This run uses the IHP SG13G2 PDK with a modified .lib file. The gates' delay, capacitance and power values were changed, so the results differ from those of the original IHP SG13G2. The other PDK files (.lef, .gds, wire RC) are unchanged.

<file path="config.mk">
export PLATFORM = ihp-sg13g2
export DESIGN_NAME = cascade_sequencer
export DESIGN_NICKNAME = d
export VERILOG_FILES = /design/src/rtl/cascade_sequencer.sv
export SDC_FILE = /design/constraint.sdc
export NUM_CORES = 1
export LEC_CHECK = 0
export BUFFER_PORTS_ARGS = -buffer_cell sg13g2_buf_4
export CORE_MARGIN = 24
export CORE_UTILIZATION = 50
export DETAILED_ROUTE_END_ITERATION = 12
export LIB_FILES = /design/modified/sg13g2_stdcell_typ_1p20V_25C.lib
export PLACE_DENSITY_LB_ADDON = 0.08
export SLEW_MARGIN = 20
export SYNTH_ARGS = -nofsm -noshare
export SYNTH_HDL_FRONTEND = slang
export SYNTH_SLANG_ARGS = --single-unit
</file>
<file path="constraint.sdc">
create_clock -name Clk -period 2.2 [get_ports Clk]
set_input_delay 0.11 -clock Clk [delete_from_list [all_inputs] [get_ports Clk]]
set_output_delay 0.11 -clock Clk [all_outputs]
set_load 0.01 [all_outputs]
</file>
<file path="src/rtl/cascade_sequencer.sv">
// Viola-Jones cascade sequencer for one detection window: walks every feature of
// each stage over a valid/ready handshake, sums the votes and tests each stage threshold.
module cascade_sequencer #(
  parameter int NUM_STAGES = 22,
  parameter int IDX_W      = 12,
  parameter int VOTE_W     = 16,
  parameter int SUM_W      = 20
) (
  input  logic                     Clk,
  input  logic                     Reset,
  input  logic                     start,
  output logic [31:0]              stage_num,
  input  logic [31:0]              feat_amount,
  input  logic signed [VOTE_W-1:0] stage_thresh,
  output logic                     feat_valid,
  input  logic                     feat_ready,
  output logic [IDX_W-1:0]         feat_idx,
  input  logic                     res_valid,
  input  logic signed [VOTE_W-1:0] vote,
  output logic                     busy,
  output logic                     done,
  output logic                     face
);

  typedef enum logic [2:0] {
    S_IDLE,
    S_LOAD,
    S_ISSUE,
    S_WAIT,
    S_CHECK,
    S_DONE
  } state_t;

  state_t state_reg, state_next;

  logic signed [SUM_W-1:0] acc_reg;
  logic [7:0]              cnt_reg;
  logic [7:0]              lidx_reg;

  logic signed [SUM_W-1:0] vote_ext;
  logic signed [SUM_W-1:0] thresh_ext;
  logic                    stage_pass;
  logic                    last_feat;
  logic                    last_stage;
  logic                    unused_amount_bits;

  // Only the low byte of the feature count is meaningful.
  assign unused_amount_bits = ^feat_amount[31:8];

  assign vote_ext   = {{(SUM_W-VOTE_W){vote[VOTE_W-1]}}, vote};
  assign thresh_ext = {{(SUM_W-VOTE_W){stage_thresh[VOTE_W-1]}}, stage_thresh};
  assign stage_pass = (acc_reg >= thresh_ext);
  assign last_feat  = (lidx_reg == (cnt_reg - 8'd1));
  assign last_stage = (stage_num == 32'(NUM_STAGES - 1));

  assign feat_valid = (state_reg == S_ISSUE);
  assign busy       = (state_reg != S_IDLE);
  assign done       = (state_reg == S_DONE);

  always_ff @(posedge Clk or posedge Reset) begin
    if (Reset) begin
      state_reg <= S_IDLE;
    end else begin
      state_reg <= state_next;
    end
  end

  always_comb begin
    state_next = state_reg;
    case (state_reg)
      S_IDLE:  if (start) state_next = S_LOAD;
      S_LOAD:  state_next = (feat_amount[7:0] == 8'd0) ? S_CHECK : S_ISSUE;
      S_ISSUE: if (feat_ready) state_next = S_WAIT;
      S_WAIT:  if (res_valid) state_next = last_feat ? S_CHECK : S_ISSUE;
      S_CHECK: state_next = (!stage_pass || last_stage) ? S_DONE : S_LOAD;
      S_DONE:  state_next = S_IDLE;
      default: state_next = S_IDLE;
    endcase
  end

  always_ff @(posedge Clk or posedge Reset) begin
    if (Reset) begin
      stage_num <= '0;
      feat_idx  <= '0;
      face      <= 1'b0;
      acc_reg   <= '0;
      cnt_reg   <= '0;
      lidx_reg  <= '0;
    end else begin
      case (state_reg)
        S_IDLE: begin
          if (start) begin
            stage_num <= '0;
            feat_idx  <= '0;
            face      <= 1'b0;
          end
        end
        S_LOAD: begin
          cnt_reg  <= feat_amount[7:0];
          lidx_reg <= '0;
          acc_reg  <= '0;
        end
        S_WAIT: begin
          // The accumulator wraps on overflow by design.
          if (res_valid) begin
            acc_reg  <= acc_reg + vote_ext;
            feat_idx <= feat_idx + IDX_W'(1);
            if (!last_feat) lidx_reg <= lidx_reg + 8'd1;
          end
        end
        S_CHECK: begin
          if (!stage_pass) begin
            face <= 1'b0;
          end else if (last_stage) begin
            face <= 1'b1;
          end else begin
            stage_num <= stage_num + 32'd1;
          end
        end
        default: ;
      endcase
    end
  end

endmodule

</file>
<file path="ihp-sg13g2_excerpts/config.mk">
# From ihp-sg13g2/config.mk (excerpt)
# A value set with ?= is a default, which the design's own settings replace.
export DONT_USE_CELLS += \
sg13g2_lgcp_1 \
sg13g2_sighold \
sg13g2_slgcp_1 \
sg13g2_dfrbp_2
export MIN_ROUTING_LAYER    ?= Metal2
export MAX_ROUTING_LAYER    ?= Metal5
</file>
<file path="ihp-sg13g2_excerpts/tech.lef">
# From ihp-sg13g2/lef/sg13g2_tech.lef (excerpt)
LAYER Metal1
  TYPE ROUTING ;
  DIRECTION HORIZONTAL ;
  PITCH 0.42 ;
  WIDTH 0.16 ;
END Metal1
LAYER Metal2
  TYPE ROUTING ;
  DIRECTION VERTICAL ;
  PITCH 0.48 ;
  WIDTH 0.20 ;
END Metal2
LAYER Metal3
  TYPE ROUTING ;
  DIRECTION HORIZONTAL ;
  PITCH 0.42 ;
  WIDTH 0.20 ;
END Metal3
LAYER Metal4
  TYPE ROUTING ;
  DIRECTION VERTICAL ;
  PITCH 0.48 ;
  WIDTH 0.20 ;
END Metal4
LAYER Metal5
  TYPE ROUTING ;
  DIRECTION HORIZONTAL ;
  PITCH 0.42 ;
  WIDTH 0.20 ;
END Metal5
# From ihp-sg13g2/lef/sg13g2_stdcell.lef (excerpt)
SITE CoreSite
  CLASS CORE ;
  SIZE 0.48 BY 3.78 ;
END CoreSite
</file>
<file path="ihp-sg13g2_excerpts/setRC.tcl">
# From ihp-sg13g2/setRC.tcl (excerpt)
# Resistance in kohm and capacitance in pF, per um of wire. Final timing uses extracted values instead.
set_layer_rc -layer Metal2 -resistance 2.53519E-03 -capacitance 1.69121E-04
set_layer_rc -layer Metal3 -resistance 1.54329E-03 -capacitance 1.82832E-04
set_layer_rc -layer Metal4 -resistance 6.31424E-04 -capacitance 1.66454E-04
set_layer_rc -layer Metal5 -resistance 6.84051E-04 -capacitance 8.57431E-05
set_wire_rc -signal -resistance 2.07259E-03 -capacitance 1.73072E-04
set_wire_rc -clock -resistance 2.48603E-03 -capacitance 1.44812E-04
</file>
<file path="ihp-sg13g2_excerpts/modified/cells.lib">
/* modified .lib (not the original values) */
/* Excerpt of the modified library that the flow read. Cells: for some kinds of gate, the type with
   the most instances after synthesis of run 1. It also covers part of the worst setup path after
   layout of run 1. Some of that path's arcs have their delay table, with only the index points near
   the path's slews and loads. Of an arc's conditions, only those that set its delay on the path are
   kept. Further tables are examples, with their first few index points only. Other cells,
   attributes and tables are omitted. */
/* /design/modified/sg13g2_stdcell_typ_1p20V_25C.lib (modified) */
library (sg13g2_stdcell_typ_1p20V_25C) {
  delay_model : table_lookup;
  capacitive_load_unit (1,pf);
  leakage_power_unit : "1pW";
  time_unit : "1ns";
  voltage_unit : "1V";
  nom_voltage : 1.2;
  power_lut_template (POWER_7x7ds1) {
    variable_1 : input_transition_time;
    variable_2 : total_output_net_capacitance;
  }
  lu_table_template (TIMING_DELAY_7x7ds1) {
    variable_1 : input_net_transition;
    variable_2 : total_output_net_capacitance;
  }
  power_lut_template (passive_POWER_7x1ds1) {
    variable_1 : input_transition_time;
  }
  cell (sg13g2_a21oi_1) {
    area : 9.072;
    cell_leakage_power : 60.6728;
    pin (Y) {
      direction : "output";
      function : "!((A1*A2)+B1)";
      max_capacitance : 0.3;
    }
    pin (A1) {
      direction : "input";
      capacitance : 0.00304406;
      rise_capacitance : 0.00301578;
      fall_capacitance : 0.00307234;
    }
    pin (A2) {
      direction : "input";
      capacitance : 0.00307998;
      rise_capacitance : 0.00312678;
      fall_capacitance : 0.00303319;
    }
    pin (B1) {
      direction : "input";
      capacitance : 0.00290707;
      rise_capacitance : 0.00297829;
      fall_capacitance : 0.00283587;
    }
  }
  cell (sg13g2_a221oi_1) {
    area : 14.5152;
    pin (Y) {
      direction : "output";
      function : "!((A1*A2)+(B1*B2)+C1)";
      max_capacitance : 0.3;
      timing () {
        related_pin : "A1";
        timing_sense : negative_unate;
        timing_type : combinational;
        when : "(A2 * B1 * !B2 * !C1)";
        cell_rise (TIMING_DELAY_7x7ds1) {
          index_1 ("0.0186, 0.0966");
          index_2 ("0.001, 0.0234");
          values ( \
            "0.117469, 0.338085", \
            "0.148651, 0.37158" \
          );
        }
      }
    }
    pin (A1) {
      direction : "input";
      capacitance : 0.00299622;
      rise_capacitance : 0.00297066;
      fall_capacitance : 0.00302177;
    }
    pin (A2) {
      direction : "input";
      capacitance : 0.00303249;
      rise_capacitance : 0.00308127;
      fall_capacitance : 0.00298373;
    }
    pin (B1) {
      direction : "input";
      capacitance : 0.00295378;
      rise_capacitance : 0.00294537;
      fall_capacitance : 0.00296218;
    }
    pin (B2) {
      direction : "input";
      capacitance : 0.0030508;
      rise_capacitance : 0.0031161;
      fall_capacitance : 0.0029855;
    }
    pin (C1) {
      direction : "input";
      capacitance : 0.00288446;
      rise_capacitance : 0.0029627;
      fall_capacitance : 0.00280621;
    }
  }
  cell (sg13g2_and2_1) {
    area : 9.072;
    cell_leakage_power : 115.592;
    pin (X) {
      direction : "output";
      function : "(A*B)";
      max_capacitance : 0.3;
      timing () {
        related_pin : "A";
        timing_sense : positive_unate;
        timing_type : combinational;
        cell_rise (TIMING_DELAY_7x7ds1) {
          index_1 ("0.0186, 0.0966");
          index_2 ("0.001, 0.0234, 0.039");
          values ( \
            "0.0576788, 0.117521, 0.155543", \
            "0.0856839, 0.146373, 0.184329" \
          );
        }
      }
    }
    pin (A) {
      direction : "input";
      capacitance : 0.00251713;
      rise_capacitance : 0.00251893;
      fall_capacitance : 0.00251533;
    }
    pin (B) {
      direction : "input";
      capacitance : 0.00251076;
      rise_capacitance : 0.0025636;
      fall_capacitance : 0.00245791;
    }
  }
  cell (sg13g2_buf_1) {
    area : 7.2576;
    cell_leakage_power : 82.7377;
    pin (X) {
      direction : "output";
      function : "A";
      max_capacitance : 0.3;
      timing () {
        related_pin : "A";
        timing_sense : positive_unate;
        timing_type : combinational;
        cell_fall (TIMING_DELAY_7x7ds1) {
          index_1 ("0.0186, 0.0966");
          index_2 ("0.001, 0.0234, 0.039");
          values ( \
            "0.0453205, 0.0927863, 0.122786", \
            "0.0735139, 0.122237, 0.152293" \
          );
        }
      }
    }
    pin (A) {
      direction : "input";
      capacitance : 0.00219549;
      rise_capacitance : 0.00222395;
      fall_capacitance : 0.00216703;
    }
  }
  cell (sg13g2_dfrbpq_1) {
    area : 48.9888;
    cell_leakage_power : 260.363;
    pin (Q) {
      direction : "output";
      function : "IQ";
      max_capacitance : 0.3;
      timing () {
        related_pin : "CLK";
        timing_sense : non_unate;
        timing_type : rising_edge;
        cell_rise (TIMING_DELAY_7x7ds1) {
          index_1 ("0.0186, 0.0966");
          index_2 ("0.001, 0.0234, 0.039");
          values ( \
            "0.17038, 0.241496, 0.28871", \
            "0.211332, 0.283075, 0.330416" \
          );
        }
      }
    }
    pin (CLK) {
      direction : "input";
      capacitance : 0.0025758;
      rise_capacitance : 0.0027615;
      fall_capacitance : 0.00235916;
      internal_power () {
        rise_power (passive_POWER_7x1ds1) {
          index_1 ("0.0186, 0.0966, 0.174");
          values ( \
            "0.0100526, 0.00970106, 0.00972508" \
          );
        }
      }
    }
    pin (D) {
      direction : "input";
      capacitance : 0.00132025;
      rise_capacitance : 0.00131086;
      fall_capacitance : 0.00132964;
    }
    pin (RESET_B) {
      direction : "input";
      capacitance : 0.00473059;
      rise_capacitance : 0.00473983;
      fall_capacitance : 0.00472289;
    }
    ff (IQ,IQN) {
      clear : "RESET_B'";
      clocked_on : "CLK";
      next_state : "D";
    }
  }
  cell (sg13g2_inv_1) {
    area : 5.4432;
    cell_leakage_power : 59.223;
    pin (Y) {
      direction : "output";
      function : "!(A)";
      max_capacitance : 0.3;
      timing () {
        related_pin : "A";
        timing_sense : negative_unate;
        timing_type : combinational;
        cell_rise (TIMING_DELAY_7x7ds1) {
          index_1 ("0.0186, 0.0966");
          index_2 ("0.001, 0.0234, 0.039");
          values ( \
            "0.0263228, 0.108668, 0.164015", \
            "0.0509868, 0.163045, 0.220598" \
          );
        }
      }
    }
    pin (A) {
      direction : "input";
      capacitance : 0.00266673;
      rise_capacitance : 0.00271486;
      fall_capacitance : 0.00261861;
    }
  }
  cell (sg13g2_mux2_1) {
    area : 18.144;
    cell_leakage_power : 179.827;
    pin (X) {
      direction : "output";
      function : "(!S*A0)+(S*A1)";
      max_capacitance : 0.3;
      timing () {
        related_pin : "A0";
        timing_sense : positive_unate;
        timing_type : combinational;
        cell_rise (TIMING_DELAY_7x7ds1) {
          index_1 ("0.0186, 0.0966, 0.174");
          index_2 ("0.001, 0.0234, 0.039");
          values ( \
            "0.0668757, 0.126655, 0.16423", \
            "0.0969375, 0.156998, 0.194655", \
            "0.117394, 0.178211, 0.215989" \
          );
        }
      }
    }
    pin (A0) {
      direction : "input";
      capacitance : 0.00208541;
      rise_capacitance : 0.00211726;
      fall_capacitance : 0.00205356;
    }
    pin (A1) {
      direction : "input";
      capacitance : 0.00216346;
      rise_capacitance : 0.00219518;
      fall_capacitance : 0.00213174;
    }
    pin (S) {
      direction : "input";
      capacitance : 0.00378773;
      rise_capacitance : 0.00382244;
      fall_capacitance : 0.00375302;
    }
  }
  cell (sg13g2_nand2_1) {
    area : 7.2576;
    cell_leakage_power : 73.121;
    pin (Y) {
      direction : "output";
      function : "!(A*B)";
      max_capacitance : 0.3;
      timing () {
        related_pin : "A";
        timing_sense : negative_unate;
        timing_type : combinational;
        cell_rise (TIMING_DELAY_7x7ds1) {
          index_1 ("0.0186, 0.0966");
          index_2 ("0.001, 0.0234");
          values ( \
            "0.0156754, 0.0599336", \
            "0.0301569, 0.089364" \
          );
        }
      }
    }
    pin (A) {
      direction : "input";
      capacitance : 0.00256848;
      rise_capacitance : 0.0026056;
      fall_capacitance : 0.00253136;
    }
    pin (B) {
      direction : "input";
      capacitance : 0.00265053;
      rise_capacitance : 0.00275547;
      fall_capacitance : 0.00254558;
    }
  }
  cell (sg13g2_nor2_1) {
    area : 7.2576;
    cell_leakage_power : 72.9727;
    pin (Y) {
      direction : "output";
      function : "!(A+B)";
      max_capacitance : 0.3;
      internal_power () {
        related_pin : "B";
        rise_power (POWER_7x7ds1) {
          index_1 ("0.0186, 0.0966");
          index_2 ("0.001, 0.0234, 0.039");
          values ( \
            "0.0013741, 0.00163111, 0.00163265", \
            "0.00132278, 0.0014753, 0.00149715" \
          );
        }
      }
    }
    pin (A) {
      direction : "input";
      capacitance : 0.00249336;
      rise_capacitance : 0.00246999;
      fall_capacitance : 0.00251673;
    }
    pin (B) {
      direction : "input";
      capacitance : 0.00239363;
      rise_capacitance : 0.00245407;
      fall_capacitance : 0.00233318;
    }
  }
  cell (sg13g2_nor4_1) {
    area : 10.8864;
    pin (Y) {
      direction : "output";
      function : "!(A+B+C+D)";
      max_capacitance : 0.3;
      timing () {
        related_pin : "C";
        timing_sense : negative_unate;
        timing_type : combinational;
        cell_fall (TIMING_DELAY_7x7ds1) {
          index_1 ("0.0186, 0.0966");
          index_2 ("0.001, 0.0234");
          values ( \
            "0.0373847, 0.103124", \
            "0.0757563, 0.163631" \
          );
        }
      }
    }
    pin (A) {
      direction : "input";
      capacitance : 0.00244913;
      rise_capacitance : 0.00242097;
      fall_capacitance : 0.00247729;
    }
    pin (B) {
      direction : "input";
      capacitance : 0.00246246;
      rise_capacitance : 0.00245497;
      fall_capacitance : 0.00246994;
    }
    pin (C) {
      direction : "input";
      capacitance : 0.00243731;
      rise_capacitance : 0.00244866;
      fall_capacitance : 0.00242595;
    }
    pin (D) {
      direction : "input";
      capacitance : 0.00232272;
      rise_capacitance : 0.00239806;
      fall_capacitance : 0.0022474;
    }
  }
  cell (sg13g2_o21ai_1) {
    area : 9.072;
    cell_leakage_power : 84.8488;
    pin (Y) {
      direction : "output";
      function : "!((A1+A2)*B1)";
      max_capacitance : 0.3;
      timing () {
        related_pin : "A1";
        timing_sense : negative_unate;
        timing_type : combinational;
        cell_fall (TIMING_DELAY_7x7ds1) {
          index_1 ("0.0186, 0.0966, 0.174, 0.3294");
          index_2 ("0.001, 0.0234, 0.039");
          values ( \
            "0.0597821, 0.182385, 0.265864", \
            "0.0944437, 0.227756, 0.311838", \
            "0.115953, 0.266124, 0.353528", \
            "0.143796, 0.328368, 0.425637" \
          );
        }
      }
      internal_power () {
        related_pin : "B1";
        rise_power (POWER_7x7ds1) {
          index_1 ("0.0186, 0.0966, 0.174");
          index_2 ("0.001, 0.0234");
          values ( \
            "0.00162257, 0.00211461", \
            "0.00147563, 0.00188848", \
            "0.00161769, 0.00174989" \
          );
        }
      }
    }
    pin (A1) {
      direction : "input";
      capacitance : 0.00256238;
      rise_capacitance : 0.00263278;
      fall_capacitance : 0.00249198;
    }
    pin (A2) {
      direction : "input";
      capacitance : 0.00253886;
      rise_capacitance : 0.00268093;
      fall_capacitance : 0.00239678;
    }
    pin (B1) {
      direction : "input";
      capacitance : 0.00243932;
      rise_capacitance : 0.00250771;
      fall_capacitance : 0.00237093;
    }
  }
  cell (sg13g2_or3_1) {
    area : 12.7008;
    cell_leakage_power : 89.0038;
    pin (X) {
      direction : "output";
      function : "(A+B+C)";
      max_capacitance : 0.3;
    }
    pin (A) {
      direction : "input";
      capacitance : 0.00243858;
      rise_capacitance : 0.00244852;
      fall_capacitance : 0.00242864;
    }
    pin (B) {
      direction : "input";
      capacitance : 0.00237597;
      rise_capacitance : 0.00241052;
      fall_capacitance : 0.00234143;
    }
    pin (C) {
      direction : "input";
      capacitance : 0.0022589;
      rise_capacitance : 0.00234943;
      fall_capacitance : 0.00216837;
    }
  }
  cell (sg13g2_or3_2) {
    area : 14.5152;
    pin (X) {
      direction : "output";
      function : "(A+B+C)";
      max_capacitance : 0.6;
      timing () {
        related_pin : "B";
        timing_sense : positive_unate;
        timing_type : combinational;
        cell_fall (TIMING_DELAY_7x7ds1) {
          index_1 ("0.0186, 0.0966, 0.174");
          index_2 ("0.001, 0.0468");
          values ( \
            "0.123312, 0.192429", \
            "0.145122, 0.214489", \
            "0.163071, 0.232914" \
          );
        }
      }
    }
    pin (A) {
      direction : "input";
      capacitance : 0.00243055;
      rise_capacitance : 0.00243834;
      fall_capacitance : 0.00242275;
    }
    pin (B) {
      direction : "input";
      capacitance : 0.00237025;
      rise_capacitance : 0.00240295;
      fall_capacitance : 0.00233754;
    }
    pin (C) {
      direction : "input";
      capacitance : 0.00225291;
      rise_capacitance : 0.0023453;
      fall_capacitance : 0.00216051;
    }
  }
  cell (sg13g2_xnor2_1) {
    area : 14.5152;
    cell_leakage_power : 157.761;
    pin (Y) {
      direction : "output";
      function : "!(A^B)";
      max_capacitance : 0.3;
      timing () {
        related_pin : "A";
        timing_sense : non_unate;
        timing_type : combinational;
        cell_rise (TIMING_DELAY_7x7ds1) {
          index_1 ("0.0186, 0.0966, 0.174");
          index_2 ("0.001, 0.0234, 0.039");
          values ( \
            "0.0723468, 0.247932, 0.367542", \
            "0.108977, 0.290715, 0.410809", \
            "0.131733, 0.327668, 0.448799" \
          );
        }
      }
    }
    pin (A) {
      direction : "input";
      capacitance : 0.00505961;
      rise_capacitance : 0.00508948;
      fall_capacitance : 0.00502974;
    }
    pin (B) {
      direction : "input";
      capacitance : 0.00457948;
      rise_capacitance : 0.00459865;
      fall_capacitance : 0.00456031;
    }
  }
}
</file>
Results with the modified .lib:
==> After elaboration in Yosys (flattened, before gate mapping) <==
Index checks and enable logic that the tools add are counted.
{ "op_classes": {"add_sub_neg": 5, "magnitude_cmp": 1, "eq_ne": 14, "n_mux": 23, "reduce_logical": 14} }
{ "ops": {"columns": ["operator", "n"], "rows": [
  ["32-bit two-way mux", 3],
  ["32-bit case mux with 2 select lines", 1],
  ["20-bit case mux with 2 select lines", 1],
  ["32-bit by 1-bit adder with 32-bit output (second input constant)", 1],
  ["32-bit by 5-bit == test with 1-bit output (second input constant)", 1],
  ["12-bit two-way mux", 2],
  ["12-bit case mux with 2 select lines", 1],
  ["20-bit by 16-bit adder with 20-bit output", 1],
  ["20-bit by 16-bit greater-or-equal comparator with 1-bit output", 1],
  ["20-bit two-way mux", 1],
  ["3-bit two-way mux", 6],
  ["8-bit two-way mux", 2],
  ["8-bit case mux with 2 select lines", 1],
  ["3-bit case mux with 5 select lines", 1],
  ["12-bit by 1-bit adder with 12-bit output (second input constant)", 1],
  ["3-bit AND reduction", 4],
  ["2-bit inequality test (second input constant)", 5],
  ["8-bit by 1-bit adder with 8-bit output (second input constant)", 1],
  ["8-bit == test", 1],
  ["8-bit logical NOT", 1],
  ["8-bit by 1-bit subtractor with 8-bit output (second input constant)", 1],
  ["3-bit by 2-bit == test with 1-bit output (second input constant)", 2],
  ["3-bit == test (second input constant)", 2],
  ["2-bit nonzero test", 3],
  ["other kinds (11)", 13]
]} }
{ "totals": {"register_bits": 84, "inputBits": 69, "output_inout_bits": 48, "elab_cells": 64} }

==> Longest topological paths before layout <==
Gate-level depths: netlist of run 1.
{ "depth": {"word_depth": 5, "depth_mapped": 13} }

==> Least setup slack after synthesis of run 1 <==
No wires, ideal clock.
{ "synth_path": {"path_type": "register to register", "startpoint": "register stage_num[0]", "endpoint": "register stage_num[31]", "setup_ns": 0.131, "arrival_time_ns": 1.523, "t_required_ns": 2.069, "setup_slack_ns": 0.546, "path_stages_with_launch": 13, "path_buffers": 3, "path_cell_list": "dfrbpq_1 > buf_4 > and4_1 > nand4_1 > nor2_1 > and4_1 > and2_1 > buf_4 > nand2_1 > or4_1 > buf_4 > nor3_1 > mux2_1"} }
{ "synth_via": {"elab_chain_cells": 4, "word_cells_on_any_way": 7, "classes_between": "add/sub (1); eq/ne (2); mux (3); reduce/logical (1)"} }
{ "synth_lines": {"columns": ["item", "line", "text"], "rows": [
  ["from (decl)", "12", "output logic [31:0] stage_num,"],
  ["from (signal assigned)", "117", "stage_num <= stage_num + 32'd1;"],
  ["32-bit by 1-bit adder with 32-bit output", "117", null],
  ["32-bit two-way mux", "114", "end else if (last_stage) begin"],
  ["32-bit two-way mux", "112", "if (!stage_pass) begin"],
  ["32-bit case mux with 2 select lines", "90", "case (state_reg)"]
]} }
Parallel ways exist; a longest one is shown, timed or not. The select of a mux whose other input is x is not followed.
A chain may end at the register's enable or synchronous reset.

==> Worst setup path after layout of run 1 <==
{ "layout_path": {"startpoint": "register acc_reg[1]", "endpoint": "register stage_num[10]"} }
{ "layout_via": {"elab_chain_cells": 3} }
{ "layout_lines": {"columns": ["item", "line", "text"], "rows": [
  ["from (decl)", "36", "logic signed [SUM_W-1:0] acc_reg;"],
  ["from (signal assigned)", "106", "acc_reg <= acc_reg + vote_ext;"],
  ["20-bit by 16-bit greater-or-equal comparator with 1-bit output", "52", "assign stage_pass = (acc_reg >= thresh_ext);"],
  ["2-bit inequality test (no line)", null, null],
  ["4-bit AND reduction (no line)", null, null]
]} }
No other way between the ends.

==> Cells and area after synthesis of run 1, for the excerpt's cell types <==
{ "synth_cell_usage": {"columns": ["cell_type", "n", "area_um2"], "rows": [
  ["dfrbpq_1", 84, 4115.1],
  ["o21ai_1", 79, 716.7],
  ["nor2_1", 69, 500.8],
  ["nand2_1", 60, 435.5],
  ["inv_1", 46, 250.4],
  ["a21oi_1", 40, 362.9],
  ["and2_1", 23, 208.7],
  ["buf_1", 22, 159.7],
  ["xnor2_1", 21, 304.8],
  ["mux2_1", 18, 326.6],
  ["or3_1", 18, 228.6],
  ["nor4_1", 14, 152.4],
  ["a221oi_1", 10, 145.2],
  ["or3_2", 2, 29.0],
  ["types not in the excerpt (22)", 219, 2597.7],
  ["all cells", 725, 10533.8]
]} }

==> Worst setup path after layout of run 1, arc by arc <==
Loads are pin plus wire capacitance. Wire resistance can move a delay away from a plain table lookup.
{ "layout_launch": {"path_type": "register to register", "launch_clock_arrival_ns": 0.2418} }
{ "layout_arcs": {"columns": ["cell_type", "arc", "edge_in_out", "input_wire_delay_ns", "input_slew_ns", "fanout", "output_load_pF", "cell_delay_ns", "out_arrival_ns"], "rows": [
  ["dfrbpq_1", "CLK -> Q", "rise -> rise", 0.0000, 0.0225, 7, 0.0250, 0.2481, 0.4899],
  ["nor2b_1", "B_N -> Y", "rise -> rise", 0.0004, 0.1168, 1, 0.0036, 0.1619, 0.6522],
  ["nor4_1", "C -> Y", "rise -> fall", 0.0000, 0.0620, 1, 0.0044, 0.0704, 0.7227],
  ["a221oi_1", "A1 -> Y", "fall -> rise", 0.0000, 0.0521, 1, 0.0068, 0.1888, 0.9115],
  ["o21ai_1", "A1 -> Y", "rise -> fall", 0.0001, 0.1660, 1, 0.0048, 0.1392, 1.0507],
  ["buf_1", "A -> X", "fall -> fall", 0.0000, 0.0811, 2, 0.0171, 0.1025, 1.1533],
  ["o21ai_1", "A2 -> Y", "fall -> rise", 0.0005, 0.0536, 1, 0.0048, 0.1271, 1.2809],
  ["o21ai_1", "A1 -> Y", "rise -> fall", 0.0000, 0.1103, 1, 0.0032, 0.1114, 1.3923],
  ["buf_2", "A -> X", "fall -> fall", 0.0000, 0.0614, 4, 0.0181, 0.0895, 1.4818],
  ["or3_2", "B -> X", "fall -> fall", 0.0002, 0.0348, 6, 0.0303, 0.1716, 1.6537],
  ["buf_8", "A -> X", "fall -> fall", 0.0007, 0.0645, 8, 0.0338, 0.0828, 1.7372],
  ["buf_1", "A -> X", "fall -> fall", 0.0006, 0.0248, 7, 0.0263, 0.1005, 1.8383],
  ["o21ai_1", "A1 -> Y", "fall -> rise", 0.0003, 0.0752, 1, 0.0060, 0.1585, 1.9971],
  ["a21oi_1", "A1 -> Y", "rise -> fall", 0.0000, 0.1275, 1, 0.0026, 0.0928, 2.0900]
]} }
{ "layout_path_end": {"arrival_time_ns": 2.0900, "t_required_ns": 2.3077, "setup_slack_ns": 0.2178} }

Results with the modified .lib:
==> results of run 1 <==
==> per-stage QoR <==
step,hold slack [ps],util,std cells,area [µm²]
after floorplan,207.6,-,725,10530
after global placement,269.4,0.5734,821,11620
after detailed placement,271.9,0.5734,821,11620
after CTS,7.390,0.6136,850,12440
after global routing,4.491,0.6156,854,12480
final,26.85,0.6156,854,12480
==> final cells by class <==
type	count	share of cell area
clock buffer	17	0.06004
clock inverter	12	0.005233
inverter	47	0.02064
multi-input combinational	546	0.4422
sequential	84	0.3297
timing repair buffer	148	0.1422
==> placed cells by master, fill, tap and decap left out <==
cell type	count
nor2b_2	1
nand2_1	60
or2_1	9
dfrbpq_1	84
a21oi_2	3
o21ai_1	79
inv_2	1
nand4_1	16
or4_1	7
buf_1	50
nor3_1	22
a22oi_1	15
nor3_2	3
or3_1	18
nor2b_1	14
nor4_1	14
and3_1	4
inv_1	58
mux2_1	18
a21o_1	17
nor2_1	69
buf_4	92
a221oi_1	10
a21oi_1	40
xnor2_1	21
or3_2	2
buf_16	16
buf_8	2
nand3_1	33
buf_2	4
nor2_2	3
and4_1	4
nand3b_1	12
nand2b_1	15
and2_1	23
nor4_2	1
xor2_1	13
dlygate4sd3_1	1
==> final timing paths <==
| path | to | slack, ps | from | depth (start not counted) |
|---|---|---|---|---|
| worst max-delay path | stage_num[10] | 220 | acc_reg[1] | 13 |
| worst min-delay path | cnt_reg[3] | 30 | feat_amount[3] | 3 |
| worst max register to register | stage_num[10] | 220 | acc_reg[1] | 13 |
| worst min register to register | cnt_reg[7] | 330 | cnt_reg[7] | 1 |
| max in group asynchronous | stage_num[22] | 1330 | Reset | 5 |
| min in group asynchronous | lidx_reg[7] | 280 | Reset | 2 |
==> tightest hold or removal path: stages <==
cell and delay (ps):
buf_4 50, nand2_1 20, o21ai_1 50
==> layer usage <==
layer	GRT usage	wire, µm	vias to the layer above
Metal4	0.0007219	686	0
Metal5	0	0	-
Metal2	0.2068	11860	2545
Metal1	-	-	2835
Metal3	0.1269	9962	137
==> power by group through the flow <==
stage | Sequential (mW) | Clock, mW | Combinational (mW)
3_5_place_dp | 2.65 | 0 | 1.41
2_1_floorplan | 2.55 | 0 | 1.15
6_report | 2.64 | 1.29 | 1.44
4_1_cts | 2.64 | 1.32 | 1.42
3_3_place_gp | 2.63 | 0 | 1.34
5_1_grt | 2.69 | 1.38 | 1.63
==> cell families (layout without fill, tap and decap cells) <==
group                     Yosys count  count (layout)
and+or+nand+nor                   330             330
AOI/OAI and AO/OA                 164             164
buffers and inverters              95             224
DFF                                84              84
xor gates and xnor gates           34              34
muxes                              18              18
==> repair_timing <==
item | 4_1_cts | 5_1_grt
hold endpoints to repair | 0 | 1
endpoints found under the setup margin | 0 | 9
setup buffers | 0 | 3
hold buffers | 0 | 1
==> run summary, run 1 <==
Final setup TNS: 0 ps
Hold Vio Cnt, Final: 0
Internal power: 3.723 mW
Largest net degree at the start of global routing: 17
1st-iter DRT viols: 377
DR pass1 iterations: 4
Critical path capture point type: register
Post-synthesis mux area share: 0.03100
CP dominant cell by count: o21ai_1
Global Route Usage Sum: 0.08139
Crit path DAT: 2090 ps
Fillers: 1078
Power per cell area: 429.9 nW/µm²
Worst-margin pin slew: 557.0 ps
CTS tree: done
Area leader, netlist: dfrbpq_1
Final worst path period need: 1982 ps
Clock sinks: 84
Mapped Cells: 725
Yosys warnings: 1
Number of vias per cell: 6.460
Antenna-violating nets left: 0
Sw power: 1.642 mW
Sw frac: 0.3061
Die span in x: 193.2 µm
Slew headroom: 0.7779
Compound-Gate Fraction of Synth Area: 0.1563
Post-detailed-route wirelength per cell: 26.35 µm
Simple-Gate Fraction of Synth Area: 0.2897
RePlAce Congestion: 0.5042
Yosys cell types: 36
Register area share after synthesis: 0.3907
Initial antenna violation count: 0
Req. time, crit path: 2310 ps
Via count: 5517
Vias in the first global route: 5456
Top-area cell type share of the netlist area: 0.3907
Max-fanout violation count: 1
Reg area: 4115 µm²
Mapped Area: 10530 µm²
Ports: 117
Die area: 37310 µm²
DRC errors left: 0
Grt ovf: 0
Status: finished, violations left
Final period util: 0.9010
Post_cts resized: 0
Max_cap viols: 0
Worst-path cell chain: nor2b_1 -> nor4_1 -> a221oi_1 -> o21ai_1 -> buf_1 -> o21ai_1 -> o21ai_1 -> buf_2 -> or3_2 -> buf_8 -> buf_1 -> o21ai_1 -> a21oi_1
Tap Cells: 0
Peak fanout along the critical path: 8
Bufs on Longest Clock Path: 2
# diodes: 0
RSZ-0062 raised after global routing: no
Failing checks: max-fanout violations
Top post-synthesis cells by count: dfrbpq_1, o21ai_1, nor2_1, nand2_1, inv_1
Total power: 5.365 mW
Synth Area per Inst: 14.53 µm²
Setup crit start kind: register
Synth Flop Type: dfrbpq_1
Total CTS buffers: 17
Finish-stage setup viols: 0
Initial core utilization: 0.5196
Synth-to-layout area growth: 18.48%
# H-tree levels: 4
Clock group share of total power: 0.241
Num rows: 37
Root Buffer Master: buf_8
Post-Syn Nets: 794
Pre-CTS WS: 171.2 ps
Clock Latency Late Sink: 250 ps
Multi-input logic area: 5519 µm²
Routed wire length: 22510 µm
Yosys reg bits: 84
Min-delay worst type: in -> reg
Largest cells by area after synthesis: dfrbpq_1, o21ai_1, nor2_1
Largest family of logic cells by synthesized area: simple AND/OR/NAND/NOR gates
XOR/XNOR share of the synthesized area: 0.04685
Pleak: 506.6 nW
Crit-path max cell delay: 250 ps
Maximum vdd drop: 11.96 mV
Flop pwr share: 0.491
Flip-flop count of the largest register after layout: 32
Port bufs: 92
Die H: 193.2 µm
Max-slew violation count: 0
Crit Path Class: reg -> reg
Setup ws final: 217.8 ps
Crit-path slowest cell: dfrbpq_1
Worst Clk Skew: 10.90 ps
First-pass GRT wire length: 35180 µm
Clk slew on worst S/H paths: 20 ps
Most common cell in the netlist: dfrbpq_1
Core Region: 20270 µm²
Share of cells above drive strength 1: 0.1499
FMAX: 504.5 MHz
Detailed Place HPWL: 17730 µm
Comb pwr share: 0.268
Delay-heaviest family, CP: compound AO/OA/AOI/OAI gates
Layout Nets: 913
WP buf/inv: 4
(Power assumes the default switching activity.)
==> inputs of run 2 (changes only) <==
CORE_MARGIN = 35   (was 24)
CTS_BUF_LIST = sg13g2_buf_16   (was default)
Results with the modified .lib:
==> run summary, run 2 (same netlist as run 1, synthesis figures left out) <==
FMAX: 512.1 MHz
Port bufs: 92
Delay-heaviest family, CP: compound AO/OA/AOI/OAI gates
RSZ-0062 raised after global routing: no
Failing checks: max-fanout violations
Setup ws final: 247.1 ps
Design area: 12490 µm²
Max-fanout violation count: 1
Pre-CTS WS: 150.9 ps
CP dominant cell by count: o21ai_1
WP buf/inv: 4
Final worst path period need: 1953 ps
Number of vias per cell: 6.445
Critical path capture point type: register
Worst-path cell chain: nor2b_1 -> nor4_1 -> a221oi_1 -> o21ai_1 -> buf_2 -> o21ai_1 -> o21ai_1 -> buf_1 -> or3_2 -> buf_2 -> buf_1 -> o21ai_1 -> a21oi_1
CTS tree: done
Routed wire length: 23240 µm
Post-placement cell area: 11640 µm²
Initial antenna violation count: 0
Most frequent cells in the layout: buf_4, dfrbpq_1, o21ai_1
Via count: 5517
DR pass1 iterations: 5
Synth-to-layout area growth: 18.58%
Layout Nets: 915
Largest net degree at the start of global routing: 17
Num rows: 37
Initial core utilization: 0.5196
# diodes: 0
RePlAce Congestion: 0.5384
Root Buffer Master: buf_16
Min-delay worst type: in -> reg
Vias in the first global route: 5417
Die H: 215.2 µm
Peak fanout along the critical path: 8
Die span in x: 215.2 µm
Worst-margin pin slew: 547.5 ps
1st-iter DRT viols: 325
Tap Cells: 0
Setup crit start kind: register
Pleak: 509.7 nW
Total CTS buffers: 17
Global Route Usage Sum: 0.06564
Final period util: 0.8877
Share of cells above drive strength 1: 0.1484
Slew headroom: 0.7816
Max-slew violation count: 0
Commonest non-fill, non-tap cell in the layout: buf_4
Crit path DAT: 1980 ps
Grt ovf: 0
Crit-path slowest cell: dfrbpq_1
Bufs on Longest Clock Path: 2
Crit-path max cell delay: 240 ps
# H-tree levels: 4
Post-detailed-route wirelength per cell: 27.14 µm
Clk slew on worst S/H paths: 20 ps
Ports: 117
Status: finished, violations left
Finish-stage setup viols: 0
Flip-flop count of the largest register after layout: 32
Final setup TNS: 0 ps
Maximum vdd drop: 4.538 mV
Clock Latency Late Sink: 180 ps
Power per cell area: 430.2 nW/µm²
Clock sinks: 84
Req. time, crit path: 2230 ps
Post_cts resized: 0
Worst Clk Skew: 9.030 ps
DRC errors left: 0
Final Util: 0.6162
Antenna-violating nets left: 0
Detailed Place HPWL: 18530 µm
Core Region: 20270 µm²
Max_cap viols: 0
First-pass GRT wire length: 35460 µm
Hold Vio Cnt, Final: 0
Die area: 46290 µm²
Crit Path Class: reg -> reg
run 2: cell count changes in the layout (fill, tap and decap cells not counted):
| cell | change |
|---|---|
| dlygate4sd3_1 | -1 |
| buf_8 | -2 |
| buf_1 | +4 |
| buf_16 | +1 |
run 2: what timing repair did:
| action | 4_1_cts | 5_1_grt |
|---|---|---|
| setup buffers | 0 | 2 |
| hold buffers | 0 | 0 |
| endpoints found under the setup margin | 0 | 18 |
run 2: area by class of cell:
cell class,count,area [µm²]
clock buffers,17,771.1
clock inverters,12,65.32
fillers,1067,7782
inverters,47,257.6
multi-input cells,546,5519
flip-flops and latches,84,4115
repair buffers,150,1764
run 2: final timing paths:
check / from / end / cells past startpoint / slack [ps]
worst max-delay path: acc_reg[1] / stage_num[5] / 13 / 250
worst min-delay path: feat_amount[3] / cnt_reg[3] / 3 / 90
worst max register to register: acc_reg[1] / stage_num[5] / 13 / 250
worst min register to register: cnt_reg[7] / cnt_reg[7] / 1 / 330
max in group asynchronous: Reset / stage_num[16] / 5 / 1310
min in group asynchronous: Reset / lidx_reg[5] / 2 / 260
run 2: layer usage:
layer | wire length [µm] | part of all wire | global-route usage
Metal2 | 12560 | 0.54 | 0.1651
Metal3 | 10190 | 0.44 | 0.1037
Metal4 | 486 | 0.021 | 0
Metal5 | 0 | 0 | 0
run 2: power breakdown:
part | internal, mW | switching, mW
combinational | 0.564 | 0.854
sequential | 2.37 | 0.279
clock | 0.808 | 0.494
total | 3.75 | 1.63
run 2: tightest hold or removal path, cell delays in order:
cell	delay, ps
buf_4	50
nand2_1	20
o21ai_1	40
run 2: through the flow:
stage	hold slack [ps]	std cells	power (mW)
CTS	69.46	854	5.388
floorplan	207.6	725	3.691
global route	74.65	856	5.688
finish	89.04	856	5.374
global placement	274.4	825	3.986
detailed placement	271.3	825	4.059
==> inputs of run 3 (changes only) <==
BUFFER_PORTS_ARGS = -buffer_cell sg13g2_buf_2   (was -buffer_cell sg13g2_buf_4)
Results with the modified .lib:
==> run summary, run 3 (same netlist as run 1, synthesis figures left out) <==
Flip-flop count of the largest register after layout: 32
Clock group share of total power: 0.246
Root Buffer Master: buf_16
Largest net degree at the start of global routing: 17
Finish-stage setup viols: 0
Crit Path Class: reg -> reg
Core Region: 20270 µm²
Slew headroom: 0.8173
Req. time, crit path: 2230 ps
Initial antenna violation count: 0
Clk slew on worst S/H paths: 20 ps
# diodes: 0
CTS tree: done
FMAX: 504.0 MHz
Bufs on Longest Clock Path: 2
Clock sinks: 84
Layout Nets: 916
Max-fanout violation count: 1
Initial core utilization: 0.5196
Antenna-violating nets left: 0
Die span in x: 215.2 µm
Flop pwr share: 0.495
Detailed Place HPWL: 18300 µm
Num rows: 37
Share of cells above drive strength 1: 0.1470
Power per cell area: 443.4 nW/µm²
Grt ovf: 0
RSZ-0062 raised after global routing: no
Sw power: 1.615 mW
Internal power: 3.707 mW
Hold Vio Cnt, Final: 0
Max_cap viols: 0
Pleak: 529.6 nW
Vias in the first global route: 5264
DRC errors left: 0
Max-slew violation count: 0
Worst-margin pin slew: 458.1 ps
Status: finished, violations left
Final setup TNS: 0 ps
Port bufs: 92
Sw frac: 0.3034
Worst Clk Skew: 20.73 ps
Post-detailed-route wirelength per cell: 26.70 µm
Hold-fix buffers, CTS: 0
Failing checks: max-fanout violations
Via count: 5423
Maximum vdd drop: 6.391 mV
Synth-to-layout area growth: 13.95%
Most frequent cells in the layout: buf_2, dfrbpq_1, o21ai_1
Comb pwr share: 0.260
RePlAce Congestion: 0.5346
Final Util: 0.5921
Total CTS buffers: 17
Die H: 215.2 µm
Final worst path period need: 1984 ps
Critical path capture point type: register
Clock Latency Late Sink: 190 ps
Min-delay worst type: in -> reg
Commonest non-fill, non-tap cell in the layout: buf_2
Global Route Usage Sum: 0.06509
Setup crit start kind: register
Crit path DAT: 2010 ps
Setup Buffers After CTS: 0
DR pass1 iterations: 5
Routed wire length: 22880 µm
# H-tree levels: 4
Tap Cells: 0
WHS: 88.44 ps
First-pass GRT wire length: 35020 µm
1st-iter DRT viols: 303
Peak fanout along the critical path: 8
Ports: 117
Final period util: 0.9019
Number of vias per cell: 6.328
Die area: 46290 µm²
-- run 3: metrics by stage --
| stage | instances | instance area [µm²] | power (mW) | worst slack [ps] |
|---|---|---|---|---|
| global route | 857 | 12000 | 5.639 | 3.213 |
| CTS | 857 | 11990 | 5.349 | 203.6 |
| floorplan | 725 | 10530 | 3.691 | 111.4 |
| global placement | 828 | 11160 | 3.955 | 253.1 |
| detailed placement | 828 | 11160 | 4.016 | 242.3 |
| finish | 857 | 12000 | 5.323 | 215.8 |
-- run 3: power by group through the flow --
stage / registers [mW] / logic (mW) / clock network, mW
floorplan: 2.55 / 1.15 / 0
global placement: 2.63 / 1.32 / 0
detailed placement: 2.65 / 1.37 / 0
CTS: 2.64 / 1.38 / 1.33
global route: 2.68 / 1.57 / 1.39
finish: 2.63 / 1.38 / 1.31
-- run 3: area by class of cell --
type | instances | area [µm²]
multi-input combinational | 546 | 5530
inverter | 47 | 257.6
timing repair buffer | 151 | 1265
clock buffer | 17 | 771.1
clock inverter | 12 | 65.32
sequential | 84 | 4115
fill | 1091 | 8270
-- run 3: final timing paths --
check / start / endpoint / slack (ps) / cells after the start
min in group asynchronous: Reset / lidx_reg[7] / 190 / 2
hold / removal: feat_amount[3] / cnt_reg[3] / 90 / 3
hold reg to reg: cnt_reg[7] / cnt_reg[7] / 330 / 1
max in group asynchronous: Reset / stage_num[4] / 1320 / 6
setup / recovery: acc_reg[1] / stage_num[7] / 220 / 12
setup reg to reg: acc_reg[1] / stage_num[7] / 220 / 12
-- run 3: what timing repair did --
item,4_1_cts,5_1_grt
endpoints found under the hold margin,0,0
gates resized for setup,0,2
setup endpoints to repair,0,5
-- run 3: worst max-delay path: stages (launching register included) --
cell      delay, ps
dfrbpq_1        230
nor2b_2         140
nor4_1          170
a221oi_1        150
o21ai_1         230
buf_1           110
o21ai_1          70
o21ai_1         130
buf_1           130
or3_2           120
buf_1           130
o21ai_1         120
a21oi_1         100
-- run 3: layer usage --
metal	routed length, µm	vias up	track usage
Metal3	10180	141	0.1040
Metal4	657	0	0.0001893
Metal5	0	-	0
Metal2	12040	2445	0.1622
Metal1	-	2837	-
